`src/rtl/spike_feeder.sv`:
```
// spike_feeder: rate-coding front end for the spiking network.
// Latches one pixel frame, starts the network, then answers every sample
// request with a Bernoulli spike vector (pixel > pseudo-random threshold).
module spike_feeder #(
   parameter int          N_INPUTS  = 4,
   parameter int          PIX_W     = 8,
   parameter int          N_CYCLES  = 10,
   parameter int          CNT_W     = 5,
   parameter logic [15:0] LFSR_SEED = 16'hACE1
) (
   input  logic                      clk,
   input  logic                      rst_n,
   input  logic                      frame_valid,
   output logic                      frame_ready,
   input  logic [N_INPUTS*PIX_W-1:0] pixels,
   input  logic                      net_ready,
   output logic                      start,
   input  logic                      sample,
   output logic                      sample_ready,
   output logic [N_INPUTS-1:0]       in_spikes,
   output logic                      done
);

   localparam logic [1:0] S_IDLE  = 2'd0;
   localparam logic [1:0] S_START = 2'd1;
   localparam logic [1:0] S_SERVE = 2'd2;
   localparam logic [1:0] S_DONE  = 2'd3;

   logic [1:0]                state_q, state_d;
   logic [N_INPUTS*PIX_W-1:0] pix_q, pix_d;
   logic [15:0]               lfsr_q, lfsr_d;
   logic [CNT_W-1:0]          count_q, count_d;
   logic [N_INPUTS-1:0]       spikes_q, spikes_d;
   logic                      start_q, start_d;
   logic                      srdy_q, srdy_d;
   logic                      done_q, done_d;
   logic                      accept;
   logic                      last_req;

   // Fibonacci LFSR x^16+x^14+x^13+x^11+1, shifting left, feedback into bit 0.
   function automatic logic [15:0] lfsr_step(input logic [15:0] l);
      return {l[14:0], l[15] ^ l[13] ^ l[12] ^ l[10]};
   endfunction

   // Each lane compares its intensity against a window of the doubled LFSR
   // word starting at bit (3*i)%16, so lanes see decorrelated thresholds.
   function automatic logic [N_INPUTS-1:0] rate_code(input logic [15:0] l,
                                                     input logic [N_INPUTS*PIX_W-1:0] pix);
      logic [31:0]         d;
      logic [PIX_W-1:0]    rnd;
      logic [PIX_W-1:0]    p;
      logic [N_INPUTS-1:0] r;
      d = {l, l};
      r = '0;
      for (int i = 0; i < N_INPUTS; i++) begin
         rnd  = d[(3*i)%16 +: PIX_W];
         p    = pix[i*PIX_W +: PIX_W];
         r[i] = (p > rnd);
      end
      return r;
   endfunction

   // A request is taken only when no response is currently being shown,
   // which is what paces a held-high sample to one response every 2 cycles.
   assign accept   = sample && !srdy_q;
   assign last_req = (count_q == CNT_W'(N_CYCLES - 1));

   assign frame_ready  = rst_n && (state_q == S_IDLE);
   assign start        = start_q;
   assign sample_ready = srdy_q;
   assign in_spikes    = spikes_q;
   assign done         = done_q;

   // Next-state logic; start/sample_ready/done are single-cycle pulses.
   always_comb begin
      state_d  = state_q;
      pix_d    = pix_q;
      lfsr_d   = lfsr_q;
      count_d  = count_q;
      spikes_d = spikes_q;
      start_d  = 1'b0;
      srdy_d   = 1'b0;
      done_d   = 1'b0;
      case (state_q)
         S_IDLE: begin
            if (frame_valid) begin
               pix_d   = pixels;
               state_d = S_START;
            end
         end
         S_START: begin
            if (net_ready) begin
               start_d = 1'b1;
               state_d = S_SERVE;
            end
         end
         S_SERVE: begin
            if (accept) begin
               spikes_d = rate_code(lfsr_q, pix_q);
               srdy_d   = 1'b1;
               lfsr_d   = lfsr_step(lfsr_q);
               count_d  = count_q + CNT_W'(1);
               if (last_req) state_d = S_DONE;
            end
         end
         default: begin
            done_d   = 1'b1;
            spikes_d = '0;
            count_d  = '0;
            state_d  = S_IDLE;
         end
      endcase
   end

   // State and datapath registers with synchronous active-low reset.
   always_ff @(posedge clk) begin
      if (!rst_n) begin
         state_q  <= S_IDLE;
         pix_q    <= '0;
         lfsr_q   <= LFSR_SEED;
         count_q  <= '0;
         spikes_q <= '0;
         start_q  <= 1'b0;
         srdy_q   <= 1'b0;
         done_q   <= 1'b0;
      end else begin
         state_q  <= state_d;
         pix_q    <= pix_d;
         lfsr_q   <= lfsr_d;
         count_q  <= count_d;
         spikes_q <= spikes_d;
         start_q  <= start_d;
         srdy_q   <= srdy_d;
         done_q   <= done_d;
      end
   end

endmodule

```
`config.mk`:
```
export PLATFORM = asap7
export DESIGN_NAME = spike_feeder
export DESIGN_NICKNAME = d
export VERILOG_FILES = /design/src/rtl/spike_feeder.sv
export SDC_FILE = /design/constraint.sdc
export NUM_CORES = 1
export LEC_CHECK = 0
export BUFFER_PORTS_ARGS = -buffer_cell BUFx2_ASAP7_75t_R
export CORE_MARGIN = 1.5
export CORE_UTILIZATION = 40
export CORNER = BC
export DETAILED_ROUTE_END_ITERATION = 8
export PLACE_DENSITY = 0.6
export SYNTH_ARGS = -nofsm -noshare
export SYNTH_HDL_FRONTEND = slang
export SYNTH_SLANG_ARGS = --single-unit
```
`constraint.sdc`:
```
# times in ps, capacitances in fF
create_clock -name clk -period 370 [get_ports clk]
set_input_delay 111 -clock clk [delete_from_list [all_inputs] [get_ports clk]]
set_output_delay 111 -clock clk [all_outputs]
set_load 2 [all_outputs]
```
==> impl_metrics.ini <==
[status]
outcome = completed

[global_route]
wire_length_of_the_first_global_routing_pass_mm = 1.39
grt_start_max_net_pins = 52
grt_pass1_vias = 2967
grt_overflow = 0
groute.usage.overall = 0.0550

[critical_path]
r2r-start = state_q[0]
setup.worst_path.end_class = output pin
worst_ep_required_time_ps = 259
worst_r2r_endpoint = pix_q[19]
startpoint_type = primary input
worstSetupPathType = primary input to output pin
worst-r2r-setup-slack_ps = 151
worst_ep_arrival_time_ps = 157
timing.critical_path.fanout_max = 2
reg2regPathDepth = 5

[floorplan]
fp-row-count = 39
die_x_um = 13.9
initial_core_util = 0.417
fp.dieArea_um2 = 194
io_pins = 45
core_outline_area_um2 = 114
fp.dieH_um = 13.9

[final_layout]
final_instance_area_um2 = 53.1
nets = 441
post_route_cells_drive_above_1_share = 0.411
final.fill_count = 628
antennaDiodeCount = 0
fin_util = 0.464
area.growth.synth_to_final_pct = 11.4
post_layout_nonfiller_instances = 487

[min_path]
hold_class = flip-flop to flip-flop
hold_path_end = in_spikes[3]
holdPathStages = 2
worstHoldStart = in_spikes[3]

[power]
power.density_cell_area_nw_per_um2 = 11000
vdd.ir_drop.worst_uv = 3540
leakagePower_nw = 34.2

[sta]
max-slew-margin-rel = 0.657
clock.fmax_ghz = 3.73
setup_total_negative_slack_ps = 0
min_tclk_post_route_ps = 268
hold_violations = 0
setup_violators_final = 0
rsz0062_at_grt = false
fin_max_slew_vios = 0
finClkSkew_ps = 2.74
worstMarginPinSlew_ps = 110
timing.final.crit_share = 0.725

[synth]
synth.top_cell.area_share = 0.379
seq_area_frac_synth = 0.379
synth_area_leaders = DFFHQNx1, NAND2x1, OA211x2
synth-warning-count = 1
postSynthCellCount = 371
synth.avg_cell_area_um2 = 0.128
synth_fp_nets = 408
async_reset_ff_frac = 0
cell_accounting_for_the_most_synthesized_area = DFFHQNx1
ys_seq_elements = 62
synth-main-ff-cell = DFFHQNx1
synth_area_um2 = 47.6
post-synth-top-count-cell = NAND2x1
synth_cell_types = 25
ys_top_cells_by_count = NAND2x1, DFFHQNx1, INVx1

[clock_network]
cts_tree = done
postCtsSetupRepairBufs = 0
cts_root_buf = BUFx4
clk-insertion-delay-late_ps = 46
cts_hold_repair.buffers = 0
cts_resized = 0
htreeDepth = 3
cts_buffers = 9
clock_transition_at_path_regs_ps = 15
cts_max_path_buffers = 2
cts_sinks = 62

[routing]
dr.pass1.iters = 3
num_vias = 3191
route.detailed.wl_per_inst_um = 1.73
drt_first_iter_violations = 88
drt_drc_violations_left = 0
ant_nets = 0
via_per_inst = 6.55
route.final.wire_length_um = 843

[place]
dp_hpwl_um = 595
gpl_wtd_cong = 0.519
numPlacedInstances = 471
place.port_buffers = 44
detailed_place.area_um2 = 51.5

[flow_run]
number_of_max_capacitance_violations_reported = 0
## metrics by stage
stage	setup slack [ps]	total power [mW]	hold WS [ps]
2_1_floorplan	107	0.391	48.8
3_3_place_gp	92.6	0.405	44.6
3_5_place_dp	90.5	0.406	44.8
4_1_cts	101	0.588	45.2
5_1_grt	99.8	0.603	47.2
6_report	102	0.585	44.6
## layout by cell type, fill, tap and decap left out
cell      netlist  layout
OA211x2        51      51
DFFHQNx1       62      62
OA22x2          3       3
AND2x2          9       9
OA221x2         1       1
OR2x2           4       4
BUFx3           3       2
AND3x1          5       5
INVx1          54      54
BUFx2          20      49
OR3x1           4       3
XNOR2x2        26      26
AO221x1         5       5
BUFx4           0       9
AND5x1          3       3
XNOR2x1         2       2
AND4x1          7       7
BUFx6f          2       1
NOR2x1          1       1
OA21x2          6       6
OR5x1           1       1
OR3x2           0       1
AO21x1         18      18
BUFx4f          0       1
BUFx12          0       1
NAND2x1        69      69
AO32x1          4       4
MAJx2           4       4
AO22x1          7       7
## routing by layer
metal  global-route usage  wire [um]  up-vias
M1                      -          -     1316
M2                  0.124        361     1730
M3                 0.0997        386      108
M4                 0.0209         56       37
M5                 0.0267         38        0
M6                      0          0        0
M7                      0          0        -
## kinds of logic after synthesis
group,share of synthesized area
AOI/OAI and AO/OA,0.229
adders and majority gates,0.0110
DFF,0.379
xor gates and xnor gates,0.0949
and+or+nand+nor,0.194
buffers and inverters,0.0918
## where the power goes
| group | switching [mW] | leakage [nW] | internal (mW) |
|---|---|---|---|
| logic | 0.0422 | 23.2 | 0.0622 |
| clock network | 0.0873 | 1.22 | 0.0995 |
| registers | 0.0196 | 9.76 | 0.274 |
## area by class of cell
type                    instances  area, um^2  share of cell area
repair buffers                 47        3.53              0.0665
well taps                      78        2.27              0.0428
clock buffers                  16        1.63              0.0308
inverters                      54        2.36              0.0445
multi-input cells             230        25.2               0.475
flip-flops and latches         62        18.1               0.341
## how the worst max path moves through the flow
stage / from / to / slack [ps] / depth (start not counted)
after floorplan: rst_n / frame_ready / 107 / 2
after global placement: frame_valid / pix_q[13] / 93 / 6
after detailed placement: frame_valid / pix_q[19] / 91 / 6
after CTS: rst_n / frame_ready / 101 / 3
after global routing: rst_n / frame_ready / 100 / 3
final: rst_n / frame_ready / 102 / 3
## flip-flops by register name (all words and copies together), names as in the netlist
name          cells
done              1
sample_ready      1
count_q           5
in_spikes         4
start             1
lfsr_q           16
state_q           2
pix_q            32
## critical path, cell delays in order
cell and delay, ps:
BUFx2 12, AND3x1 18, BUFx2 15
Note: power is estimated with default switching activity, not from simulation.
